$ cat config.mk
export PLATFORM = ihp-sg13g2
export DESIGN_NAME = x_dsm_quant
export DESIGN_NICKNAME = d
export VERILOG_FILES = /design/src/rtl/x_dsm_quant.sv
export SDC_FILE = /design/constraint.sdc
export NUM_CORES = 1
export LEC_CHECK = 0
export BUFFER_PORTS_ARGS = -buffer_cell sg13g2_buf_2
export CAP_MARGIN = 20
export CELL_PAD_IN_SITES_DETAIL_PLACEMENT = 1
export CELL_PAD_IN_SITES_GLOBAL_PLACEMENT = 1
export CORE_MARGIN = 25
export CORE_UTILIZATION = 40
export DETAILED_ROUTE_END_ITERATION = 10
export PLACE_DENSITY_LB_ADDON = 0.3
export REMOVE_ABC_BUFFERS = 1
export SYNTH_ARGS = -nofsm -noshare
export SYNTH_HDL_FRONTEND = slang
export SYNTH_SLANG_ARGS = --single-unit
$ cat constraint.sdc
create_clock -name i_clk -period 3.6 [get_ports i_clk]
set_input_delay 0.18 -clock i_clk [delete_from_list [all_inputs] [get_ports i_clk]]
set_output_delay 0.18 -clock i_clk [all_outputs]
set_load 0.02 [all_outputs]
$ cat src/rtl/x_dsm_quant.sv
// First-order delta-sigma quantiser: holds each PCM sample for OSR clocks and emits a B-bit code per clock.
// Latency: sample accepted at edge t -> active at t+1 -> first code registered at t+2.
// Backpressure: single-entry buffer, o_ready = !buf_valid; the buffer drains only at an OSR boundary.
module x_dsm_quant #(
    parameter int N   = 64,
    parameter int W   = 16,
    parameter int OSR = 32
) (
    input  logic                 i_clk,
    input  logic                 i_nrst,
    input  logic                 i_valid,
    input  logic [W-1:0]         i_sample,
    output logic                 o_ready,
    output logic [$clog2(N)-1:0] o_bin,
    output logic                 o_underrun,
    output logic                 o_running
);

    localparam int B  = $clog2(N);
    localparam int F  = W - B;
    localparam int CW = $clog2(OSR);
    localparam logic [CW-1:0] CNT_LAST = CW'(OSR - 1);
    localparam logic [B:0]    Q_MAX    = (B + 1)'(N - 1);

    typedef enum logic {
        IDLE = 1'b0,
        RUN  = 1'b1
    } state_t;

    state_t         state_q;
    logic [W-1:0]   buf_q;
    logic           buf_vld_q;
    logic [W-1:0]   active_q;
    logic [F-1:0]   err_q;
    logic [CW-1:0]  cnt_q;
    logic [B-1:0]   bin_q;
    logic           underrun_q;

    logic [W:0]     sum;
    logic [B:0]     q;
    logic [B-1:0]   code_d;
    logic [F-1:0]   err_d;

    // Overflow past the top element saturates the error so the output stays pinned at N-1.
    always_comb begin
        sum    = {1'b0, active_q} + {{(B + 1){1'b0}}, err_q};
        q      = sum[W:F];
        code_d = q[B-1:0];
        err_d  = sum[F-1:0];
        if (q > Q_MAX) begin
            code_d = B'(N - 1);
            err_d  = '1;
        end
    end

    always_ff @(posedge i_clk or negedge i_nrst) begin
        if (!i_nrst) begin
            state_q    <= IDLE;
            buf_q      <= '0;
            buf_vld_q  <= 1'b0;
            active_q   <= '0;
            err_q      <= '0;
            cnt_q      <= '0;
            bin_q      <= '0;
            underrun_q <= 1'b0;
        end else begin
            underrun_q <= 1'b0;
            if (i_valid && !buf_vld_q) begin
                buf_q     <= i_sample;
                buf_vld_q <= 1'b1;
            end
            case (state_q)
                IDLE: begin
                    cnt_q <= '0;
                    err_q <= '0;
                    bin_q <= '0;
                    if (buf_vld_q) begin
                        active_q  <= buf_q;
                        buf_vld_q <= 1'b0;
                        state_q   <= RUN;
                    end
                end
                RUN: begin
                    bin_q <= code_d;
                    err_q <= err_d;
                    if (cnt_q == CNT_LAST) begin
                        cnt_q <= '0;
                        if (buf_vld_q) begin
                            active_q  <= buf_q;
                            buf_vld_q <= 1'b0;
                        end else begin
                            underrun_q <= 1'b1;
                        end
                    end else begin
                        cnt_q <= cnt_q + CW'(1);
                    end
                end
                default: state_q <= IDLE;
            endcase
        end
    end

    assign o_ready    = !buf_vld_q;
    assign o_bin      = bin_q;
    assign o_underrun = underrun_q;
    assign o_running  = (state_q == RUN);

endmodule
**Word level (Yosys, flattened, before mapping)**

Cells that the tools add are included.

- Latch bits: 0
- Bits in read-only memories: 0
- Flip-flop bits (word level): 56
- RAM bits: 0
- Bits of input ports: 19
- Output and inout port bits: 9
- Logic and storage cells: 34
- Memories kept: 0

- Eq/ne operators: 2
- Divide/modulo/power cells: 0
- Shift operators: 0
- Multiplexer cells: 18
- Multiply operators: 0
- Add/subtract/negate cells: 2
- $lt $le $gt $ge: 1
- Reductions and logical operators: 2
- Bitwise logic cells: 1

Operators by type and width:

| operator | count |
|---|---|
| $mux 16 | 2 |
| $pmux 16 s2 | 1 |
| $pmux 10 s2 | 1 |
| $add 16x10->17 | 1 |
| $pmux 6 s2 | 1 |
| $mux 10 | 1 |
| $pmux 5 s2 | 1 |
| $mux 1 | 8 |
| $gt 7x6->1 const B | 1 |
| $mux 6 | 1 |
| $add 5x1->5 const B | 1 |
| $eq 5x5->1 const B | 1 |
| $mux 5 | 1 |
| $ne 2x1->1 const B | 1 |
| $pmux 1 s2 | 1 |
| $logic_and 1x1->1 | 1 |
| $logic_not 1->1 | 1 |
| $not 1->1 | 1 |

**Depth between registers and ports, before layout**

Gate-level depths: netlist of run 1.

- Word-level depth: 6
- Gate-level depth with buffers: 9
- Gate-level depth less buffers: 7

**Worst setup path after synthesis of run 1**

No wires, ideal clock.

- Path type: flip-flop to flip-flop
- From: register active_q[1]
- To: register bin_q[4] (netlist: o_bin[4])
- Library setup time: 0.138 ns
- Clock period less this slack: 1.332 ns
- Path buffers: 1
- Arrival: 1.194 ns
- Required time: 3.462 ns
- Slack: 2.268 ns
- Stages on the path, launching flop included: 9
- Cells stage by stage: dfrbpq_1 > a22oi_1 > or4_1 > a21o_1 > a21oi_2 > a21o_2 > buf_8 > nand3_1 > a221oi_1

- Longest elaborated chain between the ends: 4

RTL lines:

| element | line | RTL |
|---|---|---|
| from (decl) | 33 | `logic [W-1:0] active_q;` |
| from (signal assigned) | 78 | `active_q <= buf_q;` |
| from (signal assigned) | 89 | `active_q <= buf_q;` |
| $add 16x10->17 (*) | 46 | `sum = {1'b0, active_q} + {{(B + 1){1'b0}}, err_q};` |
| $gt 7x6->1 | 50 | `if (q > Q_MAX) begin` |
| $mux 6 (*) | 50 |  |
| $pmux 6 s2 (*) | 72 | `case (state_q)` |
| to (signal assigned) | 84 | `bin_q <= code_d;` |
| to (decl) | 36 | `logic [B-1:0] bin_q;` |

Every way passes the cells marked *; elsewhere a longest branch is shown, timed or not.
A chain may end at the register's enable or synchronous reset.

**Worst setup path after layout of run 1**

Ends and elaborated chain as after synthesis.

==> results of run 1 <==
worst register-to-register path, stage delays in order (launching register included):
cell      delay, ps
dfrbpq_1        250
a22oi_1         100
or4_1           220
a21o_1          170
a21oi_2         140
a21o_2          170
buf_1           140
nand3_1         130
a221oi_1        160
cells by family after synthesis:
| kind of cell | after synthesis |
|---|---|
| muxes | 32 |
| and+or+nand+nor | 67 |
| buffers and inverters | 19 |
| DFF | 56 |
| AOI/OAI and AO/OA | 42 |
| xor gates and xnor gates | 22 |
flip-flops by register name, summed over array words and instances (netlist names):
signal and count:
o_bin 6, buf_q 16, buf_vld_q 1, o_underrun 1, err_q 10, cnt_q 5, active_q 16, o_running 1
power by group:
| group | internal (uW) | switching (uW) |
|---|---|---|
| Sequential | 1260 | 167 |
| Combinational | 415 | 343 |
| Clock | 92.2 | 124 |
| Total | 1770 | 634 |
through the flow:
stage                     utilization [%]  setup slack, ps  hold slack (ps)
after floorplan                         -             2280              262
after global placement               44.2             2080              288
after detailed placement             44.2             2030              303
after CTS                            45.4             1980              120
after global routing                 45.4             1820              104
final                                45.4             1990              134
synth_stat cells (2+ instances only):
master | instances | area [sq um]
dfrbpq_1 | 56 | 2740
mux2_1 | 32 | 581
nor2_1 | 17 | 123
xnor2_1 | 15 | 218
a21oi_1 | 13 | 118
nand2_1 | 12 | 87.1
a21oi_2 | 10 | 145
inv_1 | 10 | 54.4
nand3_1 | 8 | 72.6
o21ai_1 | 8 | 72.6
xor2_1 | 7 | 102
buf_1 | 6 | 43.5
nor3_1 | 6 | 54.4
a22oi_1 | 5 | 54.2
nor2b_1 | 5 | 45.4
a21o_1 | 4 | 50.8
and2_1 | 4 | 36.3
buf_8 | 3 | 70.8
and3_1 | 2 | 25.4
and4_1 | 2 | 29.0
nand4_1 | 2 | 21.8
or2_1 | 2 | 18.1
cells in the final DEF (no fill, tap or decap), types with 2 or more instances in the layout:
master and count:
and3_1 2, nand4_1 2, or2_1 2, a21oi_1 13, buf_1 17, xnor2_1 15
dfrbpq_1 56, nor2b_1 5, nand3_1 8, nor2_1 17, buf_4 9, nor3_1 6
a21o_1 4, mux2_1 32, a22oi_1 5, xor2_1 7, and4_1 2, and2_1 4
inv_1 10, o21ai_1 8, nand2_1 12, a21oi_2 10, buf_2 27
layout make-up:
cell class | instances | share of cell area (%)
Sequential cell | 56 | 52.0
Multi-Input combinational cell | 163 | 37.5
Timing Repair Buffer | 44 | 6.98
Clock buffer | 9 | 2.48
Inverter | 10 | 1.03
path summary, 6_finish.rpt:
kind	slack (ps)	from	end
max	1990	active_q[1]$_DFFE_PN0P_	o_bin[4]$_DFF_PN0_
min reg2reg	320	cnt_q[0]$_DFF_PN0_	cnt_q[0]$_DFF_PN0_
min in group asynchronous	160	i_nrst	active_q[3]$_DFFE_PN0P_
min	130	i_sample[15]	buf_q[15]$_DFFE_PN0P_
max in group asynchronous	2710	i_nrst	active_q[14]$_DFFE_PN0P_
max reg2reg	1990	active_q[1]$_DFFE_PN0P_	o_bin[4]$_DFF_PN0_
layer usage:
metal	track usage, %	up-vias	part of all wire (%)
Metal5	0	-	0
Metal4	0	0	0.62
Metal3	6.37	7	43
Metal2	11.5	790	57
Metal1	-	962	-
==> results.py, run 1 <==
metrics = {
    "pwr": {
        "power.density_mw_per_mm2": 455,
        "power.total_uw": 2400,
        "ir_drop_uv": 2530,
        "leakage_uw": 0.401,
    },
    "final_layout": {
        "finalNonFillerCells": 282,
        "nets": 303,
        "layout-drive-gt1-share_pct": 17.7,
        "seqCellArea_sq_mm": 0.00274,
        "multiInputGateArea_sq_mm": 0.00198,
        "fill_cells": 761,
        "n_antenna_cell": 0,
        "final_area_sq_mm": 0.00528,
        "synthToLayoutAreaGrowth_pct": 7.86,
    },
    "place": {
        "dp_cells": 273,
        "placed_area_sq_mm": 0.00515,
        "place_congestion": 0.471,
        "port_buffers": 27,
        "dp_hpwl_mm": 5.77,
    },
    "sta": {
        "worst_slew_pin_slew_ps": 269,
        "fmax_ghz": 0.621,
        "fin_crit_sh_pct": 44.7,
        "maxSlewViolCount": 0,
        "maxSlewHeadroom_pct": 89.3,
        "finalHoldViolations": 0,
        "drv_fanout": 0,
        "timing.setup.tns_ps": 0,
        "min_period_ps": 1610,
        "grt_setup_unrepaired": "no",
        "setup_viol": 0,
        "skew_ps": 9.46,
    },
    "clock_tree": {
        "cts_buffers": 9,
        "cts_tree": "done",
        "clock_path_buffers": 2,
        "clock-sinks": 56,
        "cts_setup_buffers": 0,
        "cts_root_buf": "buf_4",
        "cts_resized": 0,
        "cts.reportedPaths.clkPinSlew_ps": 50,
        "hold_buffers": 0,
        "htreeDepth": 3,
        "clk_latency_ps": 240,
    },
    "drt": {
        "post_drt_wl_per_cell_um": 27.1,
        "metal2_length_mm": 4.32,
        "wl_mm": 7.63,
        "dr_wl_metal4_um": 47,
        "drt_iter0_drc": 68,
        "antenna_left": 0,
        "drc": 0,
        "dr_total_vias": 1759,
        "wl_metal3_mm": 3.26,
        "via_per_inst": 6.24,
        "dr.pass1.iters": 4,
    },
    "floorplan": {
        "initial_core_util_pct": 42.0,
        "io_pins": 28,
        "rows": 28,
        "die_x_um": 161,
        "taps": 0,
        "core_sq_mm": 0.0116,
        "die_y_um": 161,
        "fp.dieArea_sq_mm": 0.0258,
    },
    "yosys": {
        "ys_seq_area_share_pct": 56.1,
        "synthXorXnorAreaFrac_pct": 6.53,
        "synth_compound_area_share_pct": 9.60,
        "synth_comb_area_leader": "simple AND/OR/NAND/NOR gates",
        "ys.flop_type": "dfrbpq_1",
        "ys_ff_latch": 56,
        "syn_inst": 238,
        "synthSimpleGateAreaFrac_pct": 12.5,
        "avgSynthCellArea_sq_um": 20.6,
        "yosysUniqueCellTypes": 31,
        "yosysWarnings": 1,
        "netlist_area_sq_mm": 0.00489,
        "synthMuxAreaShare_pct": 11.9,
    },
    "critical_path": {
        "cp_slowest_stage_delay_ps": 250,
        "cpMaxStageDelayCell": "dfrbpq_1",
        "critical_path.cell_chain": "a22oi_1 -> or4_1 -> a21o_1 -> a21oi_2 -> a21o_2 -> buf_1 -> nand3_1 -> a221oi_1",
        "worst-endpoint-arrival_ps": 1710,
        "worst-path-stages": 8,
        "ff2ff_path_depth": 8,
        "crit_type": "reg -> reg",
        "crit_family": "compound AO/OA/AOI/OAI gates",
        "cp_num_buf_inv": 1,
        "start_kind": "register",
        "crit_fanout": 6,
        "worst_setup_path_end_kind": "register",
        "required_ps": 3700,
    },
    "grt": {
        "grt_usage_pct": 4.32,
        "antenna_found_initial": 0,
        "grt_pass1_wl_mm": 12.6,
        "grt_pass1_vias": 1981,
        "grt.overflow.total": 0,
        "grt_start_max_net_pins": 9,
    },
    "min_path": {
        "holdPathStages": 2,
        "min_path_type": "in -> reg",
    },
    "job": {
        "max_cap_viol_count": 0,
    },
    "status": {
        "status": "completed",
    },
}
Power figures use the tool's default switching activity.
==> inputs of run 2 (changes only) <==
clock period = 1.6 ns   (was 3.6 ns; I/O delays follow)
==> results.py, run 2 (same netlist as run 1, synthesis figures left out) <==
metrics = {
    "status": {
        "status": "completed",
    },
    "sta": {
        "setup_viol": 0,
        "skew_ps": 5.25,
        "timing.hold.ws_ps": 31.7,
        "grt_setup_unrepaired": "no",
        "drv_fanout": 0,
        "fmax_ghz": 0.702,
        "min_period_ps": 1430,
        "finalHoldViolations": 0,
        "timing.setup.tns_ps": 0,
        "maxSlewHeadroom_pct": 90.6,
        "worst_slew_pin_slew_ps": 237,
        "fin_crit_sh_pct": 89.1,
        "maxSlewViolCount": 0,
    },
    "final_layout": {
        "fill_cells": 772,
        "layout-drive-gt1-share_pct": 18.5,
        "final_common_cell": "dfrbpq_1",
        "top_regs": "active_q (16), buf_q (16), err_q (10)",
        "synthToLayoutAreaGrowth_pct": 10.5,
        "n_antenna_cell": 0,
        "multiInputGateArea_sq_mm": 0.00198,
        "fin_util_pct": 46.5,
        "seqCellArea_sq_mm": 0.00275,
        "mostFrequentLayoutCells": "54 x dfrbpq_1, 32 x mux2_1, 28 x buf_2, 20 x buf_1, 17 x nor2_1",
        "nets": 313,
    },
    "floorplan": {
        "die_y_um": 161,
        "io_pins": 28,
        "rows": 28,
        "taps": 0,
        "core_sq_mm": 0.0116,
        "initial_core_util_pct": 42.0,
        "fp.dieArea_sq_mm": 0.0258,
        "die_x_um": 161,
    },
    "grt": {
        "grt_pass1_vias": 2040,
        "grt_pass1_wl_mm": 13.0,
        "grt_usage_pct": 4.44,
        "antenna_found_initial": 0,
        "grt.overflow.total": 0,
        "grt_start_max_net_pins": 9,
    },
    "critical_path": {
        "cp_slowest_stage_delay_ps": 240,
        "worst-endpoint-arrival_ps": 1530,
        "required_ps": 1710,
        "crit_fanout": 7,
        "cpMaxStageDelayCell": "dfrbpq_1",
        "crit_type": "reg -> reg",
        "cp_num_buf_inv": 1,
        "critical_path.cell_chain": "a22oi_1 -> or4_1 -> a21o_1 -> a21oi_2 -> a21o_2 -> buf_1 -> a21oi_1 -> nor3_1",
        "worst_setup_path_end_kind": "register",
        "crit_family": "compound AO/OA/AOI/OAI gates",
        "start_kind": "register",
    },
    "drt": {
        "via_per_inst": 6.14,
        "wl_metal3_mm": 3.30,
        "drt_iter0_drc": 73,
        "wl_mm": 7.86,
        "highest_layer": "Metal4",
        "dr_wl_metal4_um": 41,
        "dr.pass1.iters": 4,
        "post_drt_wl_per_cell_um": 26.9,
        "dr_total_vias": 1792,
        "drc": 0,
        "antenna_left": 0,
        "metal2_length_mm": 4.52,
    },
    "clock_tree": {
        "cts_tree": "done",
        "cts_buffers": 9,
        "clock_path_buffers": 2,
        "clock-sinks": 56,
        "htreeDepth": 3,
        "cts_root_buf": "buf_4",
        "clk_latency_ps": 240,
        "cts.reportedPaths.clkPinSlew_ps": 50,
    },
    "job": {
        "max_cap_viol_count": 0,
    },
    "place": {
        "place_congestion": 0.471,
        "port_buffers": 27,
        "dp_hpwl_mm": 5.97,
    },
    "pwr": {
        "ir_drop_uv": 13600,
        "power.density_mw_per_mm2": 1010,
        "leakage_uw": 0.393,
    },
    "min_path": {
        "min_path_type": "in -> reg",
    },
}
run 2: cell count changes in the layout (fill, tap and decap cells not counted), sizes merged:
cell | previous run | this run
dlygate4sd3 | 0 | 5
buf | 53 | 58
run 2: area by class of cell:
cell class,instances,area share [%]
flip-flops and latches,56,50.8
clock buffers,9,2.42
multi-input cells,163,36.6
inverters,10,1.01
repair buffers,54,9.16
run 2: where the power goes:
part           total (uW)  internal, uW  switching (uW)
sequential           3220          2840             380
clock                 493           208             285
combinational        1730           956             772
run 2: timing repair:
item / CTS / global route
resized for setup: 0 / 2
setup buffers: 0 / 2
endpoints found under the hold margin: 0 / 5
setup endpoints to repair: 0 / 4
hold buffers: 0 / 5
run 2: through the flow:
step / setup WS [ps] / power, uW / instance area (sq um) / std cells
2_1_floorplan: 283 / 4510 / 4780 / 229
3_3_place_gp: 185 / 4880 / 5180 / 276
3_5_place_dp: 137 / 4960 / 5180 / 276
4_1_cts: 113 / 5460 / 5310 / 285
5_1_grt: 37.8 / 5810 / 5410 / 292
6_report: 175 / 5440 / 5410 / 292
run 2: layer usage:
metal | up-vias | GRT usage [%]
Metal5 | - | 0
Metal3 | 10 | 6.76
Metal2 | 802 | 11.5
Metal1 | 980 | -
Metal4 | 0 | 0
run 2: final timing paths:
check / slack [ps] / endpoint / depth (start not counted) / start
setup / recovery: 170 / o_bin[3]$_DFF_PN0_ / 8 / err_q[0]$_DFF_PN0_
hold / removal: 30 / buf_q[10]$_DFFE_PN0P_ / 2 / i_sample[10]
setup reg to reg: 170 / o_bin[3]$_DFF_PN0_ / 8 / err_q[0]$_DFF_PN0_
hold reg to reg: 310 / o_underrun$_DFF_PN0_ / 1 / buf_vld_q$_DFF_PN0_
max in group asynchronous: 1000 / active_q[3]$_DFFE_PN0P_ / 3 / i_nrst
min in group asynchronous: 70 / buf_q[5]$_DFFE_PN0P_ / 1 / i_nrst
==> inputs of run 3 (changes only) <==
ABC_AREA = 1   (was unset)
==> results.py, run 3 <==
metrics = {
    "status": {
        "violations": "negative setup slack",
        "status": "complete, but fails checks",
    },
    "yosys": {
        "netlist_area_sq_mm": 0.00455,
        "ys.flop_type": "dfrbpq_1",
        "yosysWarnings": 1,
        "ys_ff_latch": 56,
        "synth.most_common_cell": "dfrbpq_1",
        "syn_inst": 259,
        "avgSynthCellArea_sq_um": 17.6,
        "ys_seq_area_share_pct": 60.3,
        "yosys-top-cells-area": "dfrbpq_1 60%, nor2_1 6.7%, nand2_1 6.1%",
        "yosysUniqueCellTypes": 23,
        "synth_commonest_cells": "56 x dfrbpq_1, 42 x nor2_1, 38 x nand2_1",
        "yosysTopAreaCellShare_pct": 60.3,
        "yosys.area.top_type": "dfrbpq_1",
    },
    "sta": {
        "maxSlewHeadroom_pct": 90.9,
        "grt_setup_unrepaired": "yes",
        "skew_ps": 13.6,
        "timing.final.ws_setup_ps": -199,
        "timing.hold.ws_ps": 24.2,
        "drv_fanout": 0,
        "fmax_ghz": 0.556,
        "timing.setup.tns_ps": -2730,
        "maxSlewViolCount": 0,
        "worst_slew_pin_slew_ps": 229,
        "fin_crit_sh_pct": 112,
        "min_period_ps": 1800,
        "finalHoldViolations": 0,
        "setup_viol": 16,
    },
    "critical_path": {
        "cpMaxStageDelayCell": "dfrbpq_2",
        "start_kind": "register",
        "critical_path.cell_chain": "nand2_2 -> o21ai_1 -> nand2_2 -> nand3_1 -> nand3_1 -> nand2_1 -> nand3_1 -> nand2_1 -> nand3_1 -> nand2_1 -> nand4_1 -> nor2_2 -> buf_8 -> nor2_2 -> nor2_2",
        "required_ps": 1720,
        "worst-endpoint-arrival_ps": 1920,
        "cp_slowest_stage_delay_ps": 200,
        "worst_setup_path_end_kind": "register",
        "crit_type": "reg -> reg",
        "crit_top_cell": "nand3_1",
        "crit_fanout": 8,
    },
    "grt": {
        "antenna_found_initial": 0,
        "grt_pass1_wl_mm": 14.2,
        "grt_pass1_vias": 2211,
        "grt_start_max_net_pins": 9,
        "grt_usage_pct": 5.22,
        "grt.overflow.total": 0,
    },
    "place": {
        "port_buffers": 27,
        "place_congestion": 0.460,
        "placed_area_sq_mm": 0.00490,
        "dp_hpwl_mm": 5.61,
        "dp_cells": 303,
    },
    "final_layout": {
        "nets": 381,
        "top_regs": "active_q (16), buf_q (16), err_q (10)",
        "final_area_sq_mm": 0.00555,
        "n_antenna_cell": 0,
        "mostFrequentLayoutCells": "68 x buf_1, 53 x dfrbpq_1, 33 x nand2_1, 32 x nor2_1",
        "final_common_cell": "buf_1",
        "layout-drive-gt1-share_pct": 20.3,
        "synthToLayoutAreaGrowth_pct": 22.0,
        "finalNonFillerCells": 360,
    },
    "pwr": {
        "power.total_uw": 5210,
        "ir_drop_uv": 12300,
        "leakage_uw": 0.323,
        "power.density_mw_per_mm2": 939,
    },
    "drt": {
        "post_drt_wl_per_cell_um": 24.3,
        "dr_total_vias": 1971,
        "antenna_left": 0,
        "drt_iter0_drc": 83,
        "wl_mm": 8.75,
        "drc": 0,
        "metal2_length_mm": 5.33,
        "dr_wl_metal4_um": 188,
        "wl_metal3_mm": 3.24,
        "via_per_inst": 5.48,
        "dr.pass1.iters": 4,
    },
    "floorplan": {
        "fp.dieArea_sq_mm": 0.0245,
        "die_x_um": 157,
        "die_y_um": 157,
        "taps": 0,
        "initial_core_util_pct": 42.0,
        "rows": 27,
        "io_pins": 28,
        "core_sq_mm": 0.0108,
    },
    "clock_tree": {
        "cts_tree": "done",
        "cts_root_buf": "buf_4",
        "cts_buffers": 9,
        "clk_latency_ps": 240,
        "clock-sinks": 56,
        "cts.reportedPaths.clkPinSlew_ps": 60,
        "clock_path_buffers": 2,
        "htreeDepth": 3,
    },
    "min_path": {
        "min_path_type": "in -> reg",
    },
    "job": {
        "max_cap_viol_count": 0,
    },
}
## run 3: cell types whose count changed after synthesis, moves of 3 or more
cell	previous run	this run
a22oi_1	5	0
a21oi_1	13	21
inv_1	10	28
and2_1	4	0
mux2_1	32	13
a21oi_2	10	0
nand2_1	12	38
xnor2_1	15	5
nor2b_1	5	2
o21ai_1	8	15
nor2_1	17	42
## run 3: through the flow
stage,util [%],setup slack (ps)
after CTS,50.1,-50.5
final,51.2,-199
after detailed placement,45.3,-102
after global placement,45.3,2.70
after global routing,51.2,-344
after floorplan,-,-34.1
## run 3: repair_timing
| action | in CTS | in global routing |
|---|---|---|
| endpoints found under the hold margin | 0 | 1 |
| setup endpoints to repair | 16 | 19 |
| resized for setup | 8 | 25 |
| pin swaps | 2 | 12 |
| setup buffers | 50 | 4 |
| hold buffers | 0 | 1 |
## run 3: worst max-delay path, delay by kind of cell (launching register included)
kind,cells,cell delay [ps]
buffers and inverters,1,130
DFF,1,200
and+or+nand+nor,13,1190
AOI/OAI and AO/OA,1,160
## run 3: final timing paths
check / slack [ps] / endpoint / cells after the start / start
worst max register to register: -200 / err_q[4]$_DFF_PN0_ / 15 / err_q[0]$_DFF_PN0_
worst min register to register: 270 / cnt_q[0]$_DFF_PN0_ / 1 / cnt_q[0]$_DFF_PN0_
max in group asynchronous: 1080 / active_q[14]$_DFFE_PN0P_ / 3 / i_nrst
worst max-delay path: -200 / err_q[4]$_DFF_PN0_ / 15 / err_q[0]$_DFF_PN0_
worst min-delay path: 20 / buf_q[15]$_DFFE_PN0P_ / 3 / i_sample[15]
min in group asynchronous: 50 / err_q[0]$_DFF_PN0_ / 1 / i_nrst
## run 3: logic make-up (layout without fill, tap and decap cells)
kind of cell,after synthesis,count (layout),share of synthesized area (%)
AOI/OAI and AO/OA,38,38,7.74
muxes,14,14,5.63
DFF,56,56,60.3
buffers and inverters,36,137,4.99
and+or+nand+nor,105,105,18.1
xor gates and xnor gates,10,10,3.19
## run 3: where the power goes
group          total, uW  switching [uW]  internal (uW)
sequential          2760             180           2580
clock                498             290            208
combinational       1950             991            963
## run 3: cell type report
cell class | instances | area [sq um]
fill | 749 | 5280
sequential | 56 | 2750
inverter | 28 | 152
multi-input combinational | 167 | 1680
timing repair buffer | 100 | 835
clock buffer | 9 | 131
## run 3: layer usage
metal   GRT usage [%]  part of all wire [%]
Metal4          0.150                   2.1
Metal3           6.81                    37
Metal5              0                     0
Metal2           14.9                    61
